## config.mk

```make
export PLATFORM = ihp-sg13g2
export DESIGN_NAME = smc_wr_strobe_ctrl
export DESIGN_NICKNAME = d
export VERILOG_FILES = /design/src/rtl/smc_wr_pkg.sv /design/src/rtl/smc_wr_timer.sv /design/src/rtl/smc_wr_strobe_ctrl.sv
export SDC_FILE = /design/constraint.sdc
export NUM_CORES = 1
export LEC_CHECK = 0
export BUFFER_PORTS_ARGS = -buffer_cell sg13g2_buf_2
export CORE_ASPECT_RATIO = 0.7
export CORE_MARGIN = 24
export CORE_UTILIZATION = 30
export DETAILED_ROUTE_END_ITERATION = 10
export GPL_ROUTABILITY_DRIVEN = 0
export PLACE_DENSITY = 0.54
export RECOVER_POWER = 100
export SKIP_LAST_GASP = 1
export SLEW_MARGIN = 10
export SYNTH_ARGS = -nofsm -noshare
export SYNTH_HDL_FRONTEND = slang
export SYNTH_SLANG_ARGS = --single-unit
```

## constraint.sdc

```tcl
create_clock -name hclk -period 1.3 [get_ports hclk]
set_clock_uncertainty 0.05 [all_clocks]
set_input_delay 0.065 -clock hclk [delete_from_list [all_inputs] [get_ports hclk]]
set_output_delay 0.065 -clock hclk [all_outputs]
set_load 0.01 [all_outputs]
```

## src/rtl/smc_wr_pkg.sv

```systemverilog
// Shared types and constants for the SMC write-strobe sequencer.
//   wr_state_e : sequencer phases (idle, address setup, strobe, hold)
//   CNT_W_DEF  : default width of each phase-count field
//   BE_W_DEF   : default number of byte lanes
//   N_WE_IDLE  : inactive per-lane write enable (all lanes deasserted)
//   N_WR_IDLE  : inactive write strobe level
package smc_wr_pkg;

  localparam int unsigned CNT_W_DEF = 4;
  localparam int unsigned BE_W_DEF  = 4;

  typedef enum logic [1:0] {
    StIdle,
    StSetup,
    StStrobe,
    StHold
  } wr_state_e;

  localparam logic [BE_W_DEF-1:0] N_WE_IDLE = '1;
  localparam logic                N_WR_IDLE = 1'b1;

endpackage

```

## src/rtl/smc_wr_timer.sv

```systemverilog
// Loadable phase down-counter for the write sequencer.
//   clk_i       : clock
//   rst_i       : asynchronous active-high reset, count returns to 0
//   load_i      : load value_i at the next edge (wins over counting)
//   value_i     : count to load (phase length minus one)
//   zero_o      : current count is 0 (last cycle of the phase)
//   zero_next_o : count will be 0 after the next edge
// The counter decrements toward 0 and then sits at 0; it never wraps.
module smc_wr_timer #(
  parameter int unsigned CNT_W = 4
) (
  input  logic             clk_i,
  input  logic             rst_i,
  input  logic             load_i,
  input  logic [CNT_W-1:0] value_i,
  output logic             zero_o,
  output logic             zero_next_o
);

  logic [CNT_W-1:0] cnt_q, cnt_d;

  always_comb begin
    cnt_d = cnt_q;
    if (load_i) begin
      cnt_d = value_i;
    end else if (cnt_q != '0) begin
      cnt_d = cnt_q - CNT_W'(1);
    end
  end

  always_ff @(posedge clk_i or posedge rst_i) begin
    if (rst_i) begin
      cnt_q <= '0;
    end else begin
      cnt_q <= cnt_d;
    end
  end

  assign zero_o      = (cnt_q == '0);
  assign zero_next_o = (cnt_d == '0);

endmodule

```

## src/rtl/smc_wr_strobe_ctrl.sv

```systemverilog
// Write-cycle sequencer for the static memory controller.
// Steps one write request through setup, strobe and hold phases and drives the
// registered strobe controls consumed by the write-enable gating stage.
//   hclk       : clock
//   sys_reset  : asynchronous active-high reset
//   wr_req     : write request, held until wr_ack
//   wr_be      : byte enables of the request (1 = lane written)
//   cfg_setup  : setup cycles (0 allowed)
//   cfg_strobe : strobe cycles (0 treated as 1)
//   cfg_hold   : hold cycles (0 allowed)
//   r_full     : high only during strobe
//   n_r_we     : per-lane write enable, active low, asserted only during strobe
//   n_r_wr     : write strobe, active low
//   wr_busy    : access in progress
//   wr_ack     : one-cycle pulse in the final cycle of an access
module smc_wr_strobe_ctrl
  import smc_wr_pkg::*;
#(
  parameter int unsigned CNT_W = CNT_W_DEF,
  parameter int unsigned BE_W  = BE_W_DEF
) (
  input  logic             hclk,
  input  logic             sys_reset,
  input  logic             wr_req,
  input  logic [BE_W-1:0]  wr_be,
  input  logic [CNT_W-1:0] cfg_setup,
  input  logic [CNT_W-1:0] cfg_strobe,
  input  logic [CNT_W-1:0] cfg_hold,
  output logic             r_full,
  output logic [BE_W-1:0]  n_r_we,
  output logic             n_r_wr,
  output logic             wr_busy,
  output logic             wr_ack
);

  wr_state_e        state_q, state_d;
  logic [BE_W-1:0]  be_q, be_d;
  logic [CNT_W-1:0] strobe_q, strobe_d;
  logic [CNT_W-1:0] hold_q, hold_d;

  logic             tmr_load;
  logic [CNT_W-1:0] tmr_value;
  logic             tmr_zero;
  logic             tmr_zero_next;

  logic             r_full_q, r_full_d;
  logic [BE_W-1:0]  n_r_we_q, n_r_we_d;
  logic             n_r_wr_q, n_r_wr_d;
  logic             wr_busy_q, wr_busy_d;
  logic             wr_ack_q, wr_ack_d;

  // Strobe length is at least one cycle; the counter is loaded with length - 1.
  function automatic logic [CNT_W-1:0] strobe_first(input logic [CNT_W-1:0] cnt);
    return (cnt == '0) ? '0 : cnt - CNT_W'(1);
  endfunction

  smc_wr_timer #(
    .CNT_W (CNT_W)
  ) u_timer (
    .clk_i       (hclk),
    .rst_i       (sys_reset),
    .load_i      (tmr_load),
    .value_i     (tmr_value),
    .zero_o      (tmr_zero),
    .zero_next_o (tmr_zero_next)
  );

  // State and request latch.
  always_ff @(posedge hclk or posedge sys_reset) begin
    if (sys_reset) begin
      state_q  <= StIdle;
      be_q     <= '0;
      strobe_q <= '0;
      hold_q   <= '0;
    end else begin
      state_q  <= state_d;
      be_q     <= be_d;
      strobe_q <= strobe_d;
      hold_q   <= hold_d;
    end
  end

  // Next state, request capture and phase counter loads.
  always_comb begin
    state_d   = state_q;
    be_d      = be_q;
    strobe_d  = strobe_q;
    hold_d    = hold_q;
    tmr_load  = 1'b0;
    tmr_value = '0;
    unique case (state_q)
      StIdle: begin
        if (wr_req) begin
          be_d     = wr_be;
          strobe_d = cfg_strobe;
          hold_d   = cfg_hold;
          tmr_load = 1'b1;
          if (cfg_setup != '0) begin
            state_d   = StSetup;
            tmr_value = cfg_setup - CNT_W'(1);
          end else begin
            state_d   = StStrobe;
            tmr_value = strobe_first(cfg_strobe);
          end
        end
      end
      StSetup: begin
        if (tmr_zero) begin
          state_d   = StStrobe;
          tmr_load  = 1'b1;
          tmr_value = strobe_first(strobe_q);
        end
      end
      StStrobe: begin
        if (tmr_zero) begin
          if (hold_q != '0) begin
            state_d   = StHold;
            tmr_load  = 1'b1;
            tmr_value = hold_q - CNT_W'(1);
          end else begin
            state_d = StIdle;
          end
        end
      end
      StHold: begin
        if (tmr_zero) begin
          state_d = StIdle;
        end
      end
      default: state_d = StIdle;
    endcase
  end

  // Outputs are registered, so they are derived from the state being entered.
  // The ack lands in the last cycle of the final phase: hold, or strobe when
  // the captured hold count is zero.
  always_comb begin
    r_full_d  = (state_d == StStrobe);
    n_r_wr_d  = (state_d == StStrobe) ? ~N_WR_IDLE : N_WR_IDLE;
    n_r_we_d  = (state_d == StStrobe) ? ~be_d : {BE_W{N_WR_IDLE}};
    wr_busy_d = (state_d != StIdle);
    wr_ack_d  = tmr_zero_next &&
                ((state_d == StHold) || ((state_d == StStrobe) && (hold_d == '0)));
  end

  always_ff @(posedge hclk or posedge sys_reset) begin
    if (sys_reset) begin
      r_full_q  <= 1'b0;
      n_r_we_q  <= {BE_W{N_WR_IDLE}};
      n_r_wr_q  <= N_WR_IDLE;
      wr_busy_q <= 1'b0;
      wr_ack_q  <= 1'b0;
    end else begin
      r_full_q  <= r_full_d;
      n_r_we_q  <= n_r_we_d;
      n_r_wr_q  <= n_r_wr_d;
      wr_busy_q <= wr_busy_d;
      wr_ack_q  <= wr_ack_d;
    end
  end

  assign r_full  = r_full_q;
  assign n_r_we  = n_r_we_q;
  assign n_r_wr  = n_r_wr_q;
  assign wr_busy = wr_busy_q;
  assign wr_ack  = wr_ack_q;

endmodule

```

# --- Word level (Yosys, flattened, before mapping) ---
# Cells that the tools add are included.
# Widths: inputs -> output; s select.
word_totals:
  in_bits: 19
  regBits: 26
  output_inout_bits: 8
op_classes:
  n_mux: 28
  n_reduce_logical: 14
  addsub: 5
  n_bitwise: 1
  n_eq_ne: 5
ops:
  columns: ["operator", "count"]
  rows:
  - ["$mux 4", 14]
  - ["$logic_not 4->1", 5]
  - ["$sub 4x1->4 const B", 5]
  - ["$mux 2", 6]
  - ["$pmux 4 s3", 1]
  - ["$reduce_bool 4->1", 3]
  - ["$eq 2x2->1 const B", 4]
  - ["$pmux 2 s4", 1]
  - ["$mux 1", 5]
  - ["$not 4->4", 1]
  - ["$pmux 1 s3", 1]
  - ["$eq 2x1->1 const B", 1]
  - ["$logic_and 1x1->1", 2]
  - ["$logic_not 2->1", 1]
  - ["$reduce_and 2->1", 1]
  - ["$reduce_bool 2->1", 1]
  - ["$logic_or 1x1->1", 1]

# --- Depth between registers and ports, before layout ---
# Gate-level depths: netlist of run 1.
logic_depth:
  depth_word: 8
  mapped_depth: 8

# --- By module ---
# A second synthesis of run 1 with hierarchy kept.
unflattened:
  cells_unflattened: 150
  hier_area_um2: 2574.4
modules_own_cells:
  columns: ["module", "seq_area_each_um2", "instances", "area_per_inst_um2", "cells_per_inst"]
  rows:
  - ["smc_wr_strobe_ctrl", 1077.8, 1, 2182.5, 128]
  - ["smc_wr_timer", 196.0, 1, 391.9, 22]

# --- Least setup slack after synthesis of run 1 ---
# Ideal clock, no wire load.
synth_timing:
  kind: "register to register"
  startpoint: "register state_q[1]"
  endpoint: "register wr_ack_q (netlist: wr_ack)"
  arrival_ns: 0.882
  path_slack_ns: 0.233
  path_buffers: 2
  stages_incl_launch_ff: 9
  setup_ns: 0.135
  cell_sequence: "dfrbpq_1 -> buf_8 -> nor2_2 -> and2_2 -> buf_4 -> and2_1 -> a221oi_1 -> o21ai_1 -> nor4_2"
synth_rtl:
  columns: ["item", "line", "rtl"]
  rows:
  - ["from (decl)", "smc_wr_strobe_ctrl.sv:36", "wr_state_e state_q, state_d;"]
  - ["from (signal assigned)", "smc_wr_strobe_ctrl.sv:71", "state_q <= StIdle;"]
  - ["from (signal assigned)", "smc_wr_strobe_ctrl.sv:76", "state_q <= state_d;"]
  - ["$eq 2x2->1 (tied with other cells)", "smc_wr_strobe_ctrl.sv:91", "unique case (state_q)"]
  - ["$pmux 4 s3 / $pmux 1 s3 (equally long branches)", "smc_wr_strobe_ctrl.sv:91", null]
  - ["$mux 4 (*)", "smc_wr_timer.sv:24", "if (load_i) begin"]
  - ["net u_timer.cnt_d[2]", "smc_wr_timer.sv:20", "logic [CNT_W-1:0] cnt_q, cnt_d;"]
  - ["$logic_not 4->1 (*)", "smc_wr_timer.sv:40", "assign zero_next_o = (cnt_d == '0);"]
  - ["$logic_and 1x1->1 (*)", "smc_wr_strobe_ctrl.sv:142", "wr_ack_d = tmr_zero_next &&"]
  - ["net wr_ack_d", "smc_wr_strobe_ctrl.sv:50", "logic wr_ack_q, wr_ack_d;"]
  - ["to (signal assigned)", "smc_wr_strobe_ctrl.sv:158", "wr_ack_q <= wr_ack_d;"]
  - ["to (decl)", "smc_wr_strobe_ctrl.sv:50", null]
# The timed path passes the listed nets; every way through them passes the cells marked *.
# A chain may end at the register's enable or synchronous reset.

# --- Worst setup path in the final report of run 1 ---
layout_timing:
  startpoint: "register u_timer.cnt_q[1]"
  endpoint: "register n_r_we_q[1] (netlist: n_r_we[1])"
layout_via:
  elab_chain_cells: 5
layout_lines:
  columns: ["item", "line", "rtl"]
  rows:
  - ["from (decl)", "smc_wr_timer.sv:20", null]
  - ["from (signal assigned)", "smc_wr_timer.sv:35", "cnt_q <= cnt_d;"]
  - ["$logic_not 4->1 (*)", "smc_wr_timer.sv:39", "assign zero_o = (cnt_q == '0);"]
  - ["$mux 2, on equally long branches", "smc_wr_strobe_ctrl.sv:126, smc_wr_strobe_ctrl.sv:108, smc_wr_strobe_ctrl.sv:115", null]
  - ["$pmux 2 s4 (*)", "smc_wr_strobe_ctrl.sv:91", null]
  - ["$eq 2x2->1 (*)", null, null]
  - ["net r_full_d", "smc_wr_strobe_ctrl.sv:46", "logic r_full_q, r_full_d;"]
  - ["$mux 4 (*)", "smc_wr_strobe_ctrl.sv:140", "n_r_we_d = (state_d == StStrobe) ? ~be_d : {BE_W{N_WR_IDLE}};"]
  - ["to (signal assigned)", "smc_wr_strobe_ctrl.sv:149", "n_r_we_q <= {BE_W{N_WR_IDLE}};"]
  - ["to (signal assigned)", "smc_wr_strobe_ctrl.sv:155", "n_r_we_q <= n_r_we_d;"]
  - ["to (decl)", "smc_wr_strobe_ctrl.sv:47", "logic [BE_W-1:0] n_r_we_q, n_r_we_d;"]
# Marks and branches as above.

==> results.yml, run 1 <==
layout:
  drive_gt1_share_pct: 15.8
  finalInstanceArea_um2: 2880
  nNetsFinal: 202
  area_growth_pct: 12.7
  antenna_cells: 0
  fillers: 511
  stdcell_count: 183
worst_setup_path:
  critPathTopFamily: "simple AND/OR/NAND/NOR gates"
  crit_path_max_fanout: 7
  worstRegToRegCells: 7
  critPathMaxStageDelay_ns: 0.31
  arrival_ns: 1.26
  worst_r2r_endpoint: "n_r_we[1]"
  rr_startpoint: "u_timer.cnt_q[1]"
  critPathKind: "reg -> reg"
  startpoint_type: "flop"
  cp_slowest_cell: "or4_1"
  crit_path_cell_trace: "or4_1, buf_1, nand2_1, inv_1, a221oi_1, buf_1, and2_1"
  critPathBufInv: 3
  reg2reg_setup_slack_ns: 0.07
  worstPathRequired_ns: 1.33
  crit_top_cell: "buf_1"
  cp-end-kind: "flop"
power:
  leakagePower_uw: 0.324
  powerDensity_nw_per_um2: 1080
  max-vdd-ir-drop_v: 0.00637
global_route:
  antenna_found_initial: 0
  grt_use_total_pct: 3.37
  grt_pass1_wl_um: 7570
  grt_max_degree: 9
  grt_pass1_vias: 1222
  grt-ovfl-total: 0
min_path:
  hold_class: "in -> reg"
  hp-start: "cfg_hold[1]"
  min_to: "hold_q[1]"
  hold_depth: 2
synthesis:
  ys.flop_type: "dfrbpq_1"
  syn-num-nets: 158
  ys_types: 28
  synth_top_area_share_pct: 49.8
  synth_common_cells: "26 x dfrbpq_1, 15 x mux2_1, 10 x inv_1"
  postSynthAreaPerCell_um2: 18.4
  yosysSeqAreaShare_pct: 49.8
  syn_inst: 139
  synthesis.area_um2: 2560
  synth_most_common_cell: "dfrbpq_1"
  synth_warnings: 1
  synth.area.top_cells: "dfrbpq_1 50%, mux2_1 11%, nor4_2 3.4%, o21ai_1 3.2%, nand3b_1 3.0%"
  yosysTopAreaCell: "dfrbpq_1"
  ys_seq_elements: 26
drt:
  drtIter0Drc: 47
  wl_per_cell_um: 25.8
  drt-metal2-wl_um: 2650
  antenna_left: 0
  wirelength_um: 4720
  drc: 0
  wl_metal3_um: 2020
  vias_per_cell: 6.07
  first_pass_iters: 4
  vias: 1110
  routed-wl-metal4_um: 53
floorplan:
  core-area_um2: 7890
  num_rows: 19
  initial_core_util_pct: 32.4
  die-height_um: 125
  die_w_um: 158
  nWellTaps: 0
  dieArea_um2: 19800
  ioPinCount: 27
placement:
  placed_area_um2: 2790
  port_buffers: 26
  dp.cells: 171
  dp_hpwl_um: 3800
  dpl_worst_slack_ns: 0.0402
status:
  status: "completed"
cts:
  clkSlewWorstSetupHoldPaths_ns: 0.05
  cts.path.max_buffers: 2
  cts_tree: "built"
  cts-root-buf: "buf_4"
  htreeDepth: 2
  clkLatencyLatePin_ns: 0.19
  post_cts_resized: 0
  cts_made_buffers: 5
  clkSinkCount: 26
timing:
  fin_crit_ns: 1.23
  setup_ws_ns: 0.0713
  drv_fanout: 0
  fin_crit_sh_pct: 94.5
  worst_slew_pin_slew_ns: 0.276
  slew_viol_final: 0
  fmax_mhz: 814
  hold_viol: 0
  setup_viol: 0
  slew_headroom_pct: 89.0
flow_run:
  drv_cap: 0
cells by family (layout without fill, tap and decap cells):
kind of cell / count (synthesis) / in the layout / synth area share, %
muxes: 15 / 15 / 10.6
xor gates and xnor gates: 3 / 3 / 1.70
DFF: 26 / 26 / 49.8
and+or+nand+nor: 62 / 62 / 24.8
AOI/OAI and AO/OA: 19 / 19 / 7.88
buffers and inverters: 14 / 58 / 5.11
per-layer routing:
layer   vias up  global-route usage [%]  part of all wire [%]
Metal4        0                       0                   1.1
Metal3       15                    5.36                    43
Metal5        -                       0                     0
Metal2      497                    8.43                    56
Metal1      598                       -                     -
final cells by class:
class | count | area (um^2) | share of cell area (%)
inverter | 10 | 54.4 | 1.89
clock buffer | 5 | 72.6 | 2.52
clock inverter | 2 | 10.9 | 0.378
sequential | 26 | 1270 | 44.2
timing repair buffer | 41 | 330 | 11.5
multi-input combinational | 99 | 1140 | 39.5
stage by stage:
step	hold slack, ns	TNS, ns	total power [uW]	util (%)
5_1_grt	0.00140	-0.0137	3300	36.5
4_1_cts	0.00687	0	3110	36.4
6_report	0.0144	0	3100	36.5
3_3_place_gp	0.214	0	2780	35.3
2_1_floorplan	0.144	0	2550	-
3_5_place_dp	0.214	0	2800	35.3
where the power goes:
group	internal [uW]	switching [uW]
Combinational	512	493
Clock	147	164
Sequential	1600	189
Total	2260	846
cells in the final DEF (no fill, tap or decap), types with 4 or more instances in the layout:
master	synthesis	layout
nor2_1	5	5
and2_1	5	6
inv_1	10	12
nand2_1	8	8
a21o_1	4	4
buf_2	0	18
o21ai_1	9	9
buf_4	2	5
dfrbpq_1	26	26
nand3_1	8	8
mux2_1	15	15
nor3_1	6	6
buf_1	0	23
nand3b_1	6	6
nor2b_1	4	4
sequential cells by signal, indices dropped and copies added (netlist names):
name	flops
u_timer.cnt_q	4
strobe_q	4
be_q	4
r_full	1
wr_busy	1
hold_q	4
n_r_we	4
n_r_wr	1
state_q	2
wr_ack	1
how the worst max path moves through the flow:
stage,start,end,depth (start not counted)
floorplan,state_q[1],wr_ack,8
global placement,u_timer.cnt_q[0],n_r_we[0],5
detailed placement,u_timer.cnt_q[0],n_r_we[1],5
CTS,u_timer.cnt_q[0],n_r_we[1],5
global route,state_q[0],wr_ack,6
finish,u_timer.cnt_q[1],n_r_we[1],7
repair_timing:
item                       in CTS  in global routing
setup endpoints to repair       0                  7
hold buffers                    0                  0
setup buffers                   0                  5
No activity file was read; power rests on OpenSTA's default activity.
==> inputs of run 2 (changes only) <==
--- a/config.mk
+++ b/config.mk
@@ -6,12 +6,11 @@
 export NUM_CORES = 1
 export LEC_CHECK = 0
 export BUFFER_PORTS_ARGS = -buffer_cell sg13g2_buf_2
-export CORE_ASPECT_RATIO = 0.7
 export CORE_MARGIN = 24
-export CORE_UTILIZATION = 30
+export CORE_UTILIZATION = 55
 export DETAILED_ROUTE_END_ITERATION = 10
 export GPL_ROUTABILITY_DRIVEN = 0
-export PLACE_DENSITY = 0.54
+export PLACE_DENSITY = 0.86
 export RECOVER_POWER = 100
 export SKIP_LAST_GASP = 1
 export SLEW_MARGIN = 10
==> run 2 against run 1 <==
  * Sequential cell count is the same
  * Worst setup slack got worse by 0.0031 ns
  * Combinational power about the same
  * Largest cell class unchanged
  * Die area fell by 32%
  * Critical path depth decreased by 1
  * Sequential share of layout area shrank 1.1 points
  * Sequential power hardly changed
  * Critical path type unchanged
  * First-iteration DRC count rose to 3.0 times the previous value
  * Final area is 2.6% higher
  * Worst hold slack better by 0.0072 ns
  * Power shrank 3.2%
  * Wire length decreased by 8.1%
==> results.yml, run 2 (synthesis results as in run 1) <==
status:
  status: "completed"
drt:
  vias: 1153
  wl_per_cell_um: 23.4
  antenna_left: 0
  wirelength_um: 4330
  drtIter0Drc: 142
  vias_per_cell: 6.23
  first_pass_iters: 4
  drc: 0
min_path:
  hp-start: "cfg_strobe[0]"
  hold_class: "in -> reg"
power:
  powerDensity_nw_per_um2: 1020
  max-vdd-ir-drop_v: 0.00870
  leakagePower_uw: 0.108
worst_setup_path:
  crit_path_max_fanout: 7
  arrival_ns: 1.25
  cp-end-kind: "flop"
  crit_path_cell_trace: "or4_1, nor2_2, inv_1, o21ai_1, a22oi_1, nor4_2"
  rr_startpoint: "u_timer.cnt_q[3]"
  critPathMaxStageDelay_ns: 0.33
  startpoint: "u_timer.cnt_q[3]"
  critPathKind: "reg -> reg"
  critPathTopFamily: "simple AND/OR/NAND/NOR gates"
  worstPathRequired_ns: 1.32
  startpoint_type: "flop"
  cp_slowest_cell: "or4_1"
  critPathBufInv: 1
timing:
  fin_crit_ns: 1.23
  slew_headroom_pct: 88.2
  fin_setup_tns_ns: 0
  fmax_mhz: 812
  worst_slew_pin_slew_ns: 0.295
  drv_fanout: 0
  slew_viol_final: 0
  hold_viol: 0
  fin_crit_sh_pct: 94.8
  setup_ws_ns: 0.0681
  setup_viol: 0
layout:
  multiInputGateArea_um2: 1150
  final_core_util_pct: 67.5
  nNetsFinal: 204
  layout_commonest_cell: "dfrbpq_1"
  regArea_um2: 1270
  drive_gt1_share_pct: 17.8
  area_growth_pct: 15.7
  fillers: 201
  final_cell_mix: "26 x dfrbpq_1, 25 x buf_2, 15 x mux2_1, 15 x buf_1, 12 x inv_1"
  antenna_cells: 0
global_route:
  grt_max_degree: 9
  grt_use_total_pct: 4.68
  antenna_found_initial: 0
  grt-ovfl-total: 0
  grt_pass1_vias: 1147
  grt_pass1_wl_um: 7000
  grt_busiest_layer: "Metal2"
  use_metal3_pct: 7.05
  grt_use_metal2_pct: 12.3
  use_metal4_pct: 0
placement:
  dp_hpwl_um: 3400
  dpl_worst_slack_ns: 0.0502
  port_buffers: 26
flow_run:
  drv_cap: 0
floorplan:
  core-area_um2: 4380
  dieArea_um2: 13500
  num_rows: 17
  nWellTaps: 0
  ioPinCount: 27
  die-height_um: 116
  initial_core_util_pct: 58.4
  die_w_um: 116
cts:
  cts-root-buf: "buf_2"
  clkSinkCount: 26
  clkSlewWorstSetupHoldPaths_ns: 0.08
  clkLatencyLatePin_ns: 0.21
  cts_made_buffers: 5
  cts.path.max_buffers: 2
  htreeDepth: 2
  cts_tree: "built"
  post_cts_resized: 0
[run 2: cell count changes in the layout (fill, tap and decap cells not counted), sizes merged]
cell | before | now
buf | 46 | 40
dlygate4sd3 | 0 | 8
[run 2: power by group]
group | switching [uW] | total, uW | internal [uW]
clock | 169 | 251 | 82.2
combinational | 468 | 983 | 515
sequential | 181 | 1770 | 1590
[run 2: cell type report]
| type | instances | area share, % |
|---|---|---|
| clock buffer | 5 | 1.53 |
| clock inverter | 2 | 0.368 |
| inverter | 10 | 1.84 |
| multi-input combinational | 99 | 39.0 |
| timing repair buffer | 43 | 14.2 |
| sequential | 26 | 43.1 |
[run 2: metal layers]
layer / wire length (um) / up-vias
Metal1: - / 601
Metal5: 0 / -
Metal3: 1800 / 43
Metal4: 267 / 0
Metal2: 2270 / 509
[run 2: worst paths after layout]
kind | to | slack [ns] | cells past startpoint
worst min register to register | be_q[2] | 0.28 | 1
min in group asynchronous | state_q[0] | 0.09 | 2
max in group asynchronous | u_timer.cnt_q[1] | 0.82 | 3
worst max register to register | wr_ack | 0.07 | 6
worst max-delay path | wr_ack | 0.07 | 6
worst min-delay path | strobe_q[0] | 0.02 | 2
[run 2: repair_timing]
item | 4_1_cts | 5_1_grt
endpoints found under the hold margin | 4 | 4
endpoints found under the setup margin | 0 | 7
setup buffers | 0 | 1
hold buffers | 4 | 4
[run 2: through the flow]
| stage | total power (uW) | instances | hold slack [ns] | instance area, um^2 |
|---|---|---|---|---|
| final | 3000 | 185 | 0.0216 | 2960 |
| after global routing | 3190 | 185 | 0.00391 | 2960 |
| after CTS | 3010 | 180 | 0.000496 | 2900 |
| after detailed placement | 2760 | 169 | 0.214 | 2780 |
| after global placement | 2730 | 169 | 0.216 | 2780 |
| after floorplan | 2550 | 139 | 0.144 | 2560 |
==> inputs of run 3 (changes only) <==
--- a/config.mk
+++ b/config.mk
@@ -5,9 +5,11 @@
 export SDC_FILE = /design/constraint.sdc
 export NUM_CORES = 1
 export LEC_CHECK = 0
+export ABC_AREA = 1
 export BUFFER_PORTS_ARGS = -buffer_cell sg13g2_buf_2
 export CORE_MARGIN = 24
 export CORE_UTILIZATION = 55
+export CTS_CLUSTER_SIZE = 6
 export DETAILED_ROUTE_END_ITERATION = 10
 export GPL_ROUTABILITY_DRIVEN = 0
 export PLACE_DENSITY = 0.86
==> run 3 against run 2 <==
  * Cell count is 24% higher
  * Critical endpoint unchanged
  * Largest cell class unchanged
  * Power is 1.8% higher
  * Final area is 2.6% higher
  * Highest routed layer unchanged
  * Sequential share of layout area is 0.84 points lower
  * Utilization is 1.3 points higher
  * Worst setup slack better by 0.029 ns
  * Combinational power is 13% higher
  * Via count is 6.7% higher
==> results.yml, run 3 <==
floorplan:
  num_rows: 17
  ioPinCount: 27
  dieArea_um2: 13600
  core-area_um2: 4410
  nWellTaps: 0
  initial_core_util_pct: 59.1
  die_w_um: 117
  die-height_um: 117
timing:
  worst_slew_pin_slew_ns: 0.243
  fin_crit_sh_pct: 92.5
  fmax_mhz: 831
  drv_fanout: 0
  fin_crit_ns: 1.20
  slew_headroom_pct: 90.3
  slew_viol_final: 0
  setup_viol: 0
  hold_viol: 0
power:
  total_power_uw: 3060
  max-vdd-ir-drop_v: 0.00674
  leakagePower_uw: 0.0994
  powerDensity_nw_per_um2: 1010
worst_setup_path:
  crit_path_max_fanout: 8
  critPathBufInv: 2
  cp_slowest_cell: "dfrbpq_2"
  critPathTopFamily: "simple AND/OR/NAND/NOR gates"
  critPathMaxStageDelay_ns: 0.21
  cp-end-kind: "flop"
  startpoint_type: "flop"
  worstPathRequired_ns: 1.33
  critPathKind: "reg -> reg"
  crit_path_cell_trace: "inv_1, nand3_1, buf_4, o21ai_1, nand2_1, nor2_1, nand3_1, nand2_1, nor2b_1"
  arrival_ns: 1.23
drt:
  antenna_left: 0
  wl_metal3_um: 1950
  first_pass_iters: 4
  drt-metal2-wl_um: 2520
  drtIter0Drc: 50
  routed-wl-metal4_um: 112
  drc: 0
  wirelength_um: 4580
  vias_per_cell: 5.37
  wl_per_cell_um: 20.0
  vias: 1230
min_path:
  hold_class: "in -> reg"
global_route:
  antenna_found_initial: 0
  grt-ovfl-total: 0
  grt_pass1_wl_um: 7370
  grt_use_total_pct: 4.71
  grt_pass1_vias: 1219
  grt_max_degree: 9
placement:
  dp.cells: 213
  port_buffers: 26
  dp_hpwl_um: 3690
  placed_area_um2: 2870
layout:
  drive_gt1_share_pct: 19.7
  final_cell_mix: "31 x inv_1, 29 x nand2_1, 25 x buf_2"
  stdcell_count: 229
  area_growth_pct: 16.4
  nNetsFinal: 248
  antenna_cells: 0
  layout_commonest_cell: "inv_1"
  finalInstanceArea_um2: 3030
flow_run:
  drv_cap: 0
synthesis:
  syn-num-nets: 200
  synthesis.area_um2: 2610
  synth_warnings: 1
  ys.flop_type: "dfrbpq_1"
  yosysSeqAreaShare_pct: 48.9
  syn_inst: 181
  yosysTopAreaCell: "dfrbpq_1"
  ys_seq_elements: 26
  synth_common_cells: "30 x inv_1, 29 x nand2_1, 26 x dfrbpq_1"
  synth_most_common_cell: "inv_1"
  synth_top_area_share_pct: 48.9
  postSynthAreaPerCell_um2: 14.4
  ys_types: 23
  synth.area.top_cells: "dfrbpq_1 49%, nand2_1 8.1%, inv_1 6.3%, nor2_1 6.1%, nand3_1 5.6%"
cts:
  clkLatencyLatePin_ns: 0.20
  cts-root-buf: "buf_2"
  cts_made_buffers: 5
  cts.path.max_buffers: 2
  clkSlewWorstSetupHoldPaths_ns: 0.08
  cts_tree: "built"
  htreeDepth: 2
  clkSinkCount: 26
status:
  status: "completed"
run 3: layer usage:
layer / up-vias / global-route usage (%) / share of wire (%)
Metal1: 681 / - / -
Metal2: 526 / 12.4 / 55
Metal3: 23 / 7.10 / 43
Metal4: 0 / 0 / 2.4
Metal5: - / 0 / 0
run 3: kinds of logic after synthesis:
kind of cell              Yosys count  synth area share [%]
muxes                               5                  3.48
and+or+nand+nor                    96                  31.4
buffers and inverters              34                  8.01
xor gates and xnor gates            6                  3.34
AOI/OAI and AO/OA                  14                  4.87
DFF                                26                  48.9
run 3: final cells by class:
cell class | count | area [um^2]
multi-input cells | 121 | 1130
clock buffers | 5 | 45.4
inverters | 31 | 172
clock inverters | 2 | 10.9
repair buffers | 44 | 394
flip-flops and latches | 26 | 1280
fillers | 233 | 1380
run 3: report_power, final:
group / total [uW] / internal (uW) / switching [uW]
registers: 1710 / 1580 / 131
logic: 1110 / 533 / 579
clock network: 237 / 82.0 / 155
run 3: worst paths after layout:
kind                                   from                to  slack [ns]  cells past startpoint
worst max-delay path             state_q[1]            wr_ack         0.1                      9
worst min-delay path               wr_be[2]           be_q[2]        0.02                      2
worst max register to register   state_q[1]            wr_ack         0.1                      9
worst min register to register  strobe_q[3]       strobe_q[3]        0.28                      2
max in group asynchronous         sys_reset  u_timer.cnt_q[1]        0.77                      3
min in group asynchronous         sys_reset         n_r_we[3]        0.12                      2
run 3: what timing repair did:
item	in CTS	in global routing
hold buffers	0	0
pin swaps	0	9
resized for setup	0	14
setup buffers	2	7
setup endpoints to repair	1	7
run 3: stage by stage:
| stage | hold slack (ns) | setup WS [ns] | TNS, ns | util, % |
|---|---|---|---|---|
| after floorplan | 0.129 | 0.221 | 0 | - |
| after global placement | 0.226 | 0.0906 | 0 | 65.0 |
| after detailed placement | 0.229 | 0.0103 | 0 | 65.0 |
| after CTS | 0.00979 | 0.0162 | 0 | 66.8 |
| after global routing | 0.000824 | -0.0115 | -0.0126 | 68.8 |
| final | 0.0238 | 0.0969 | 0 | 68.8 |
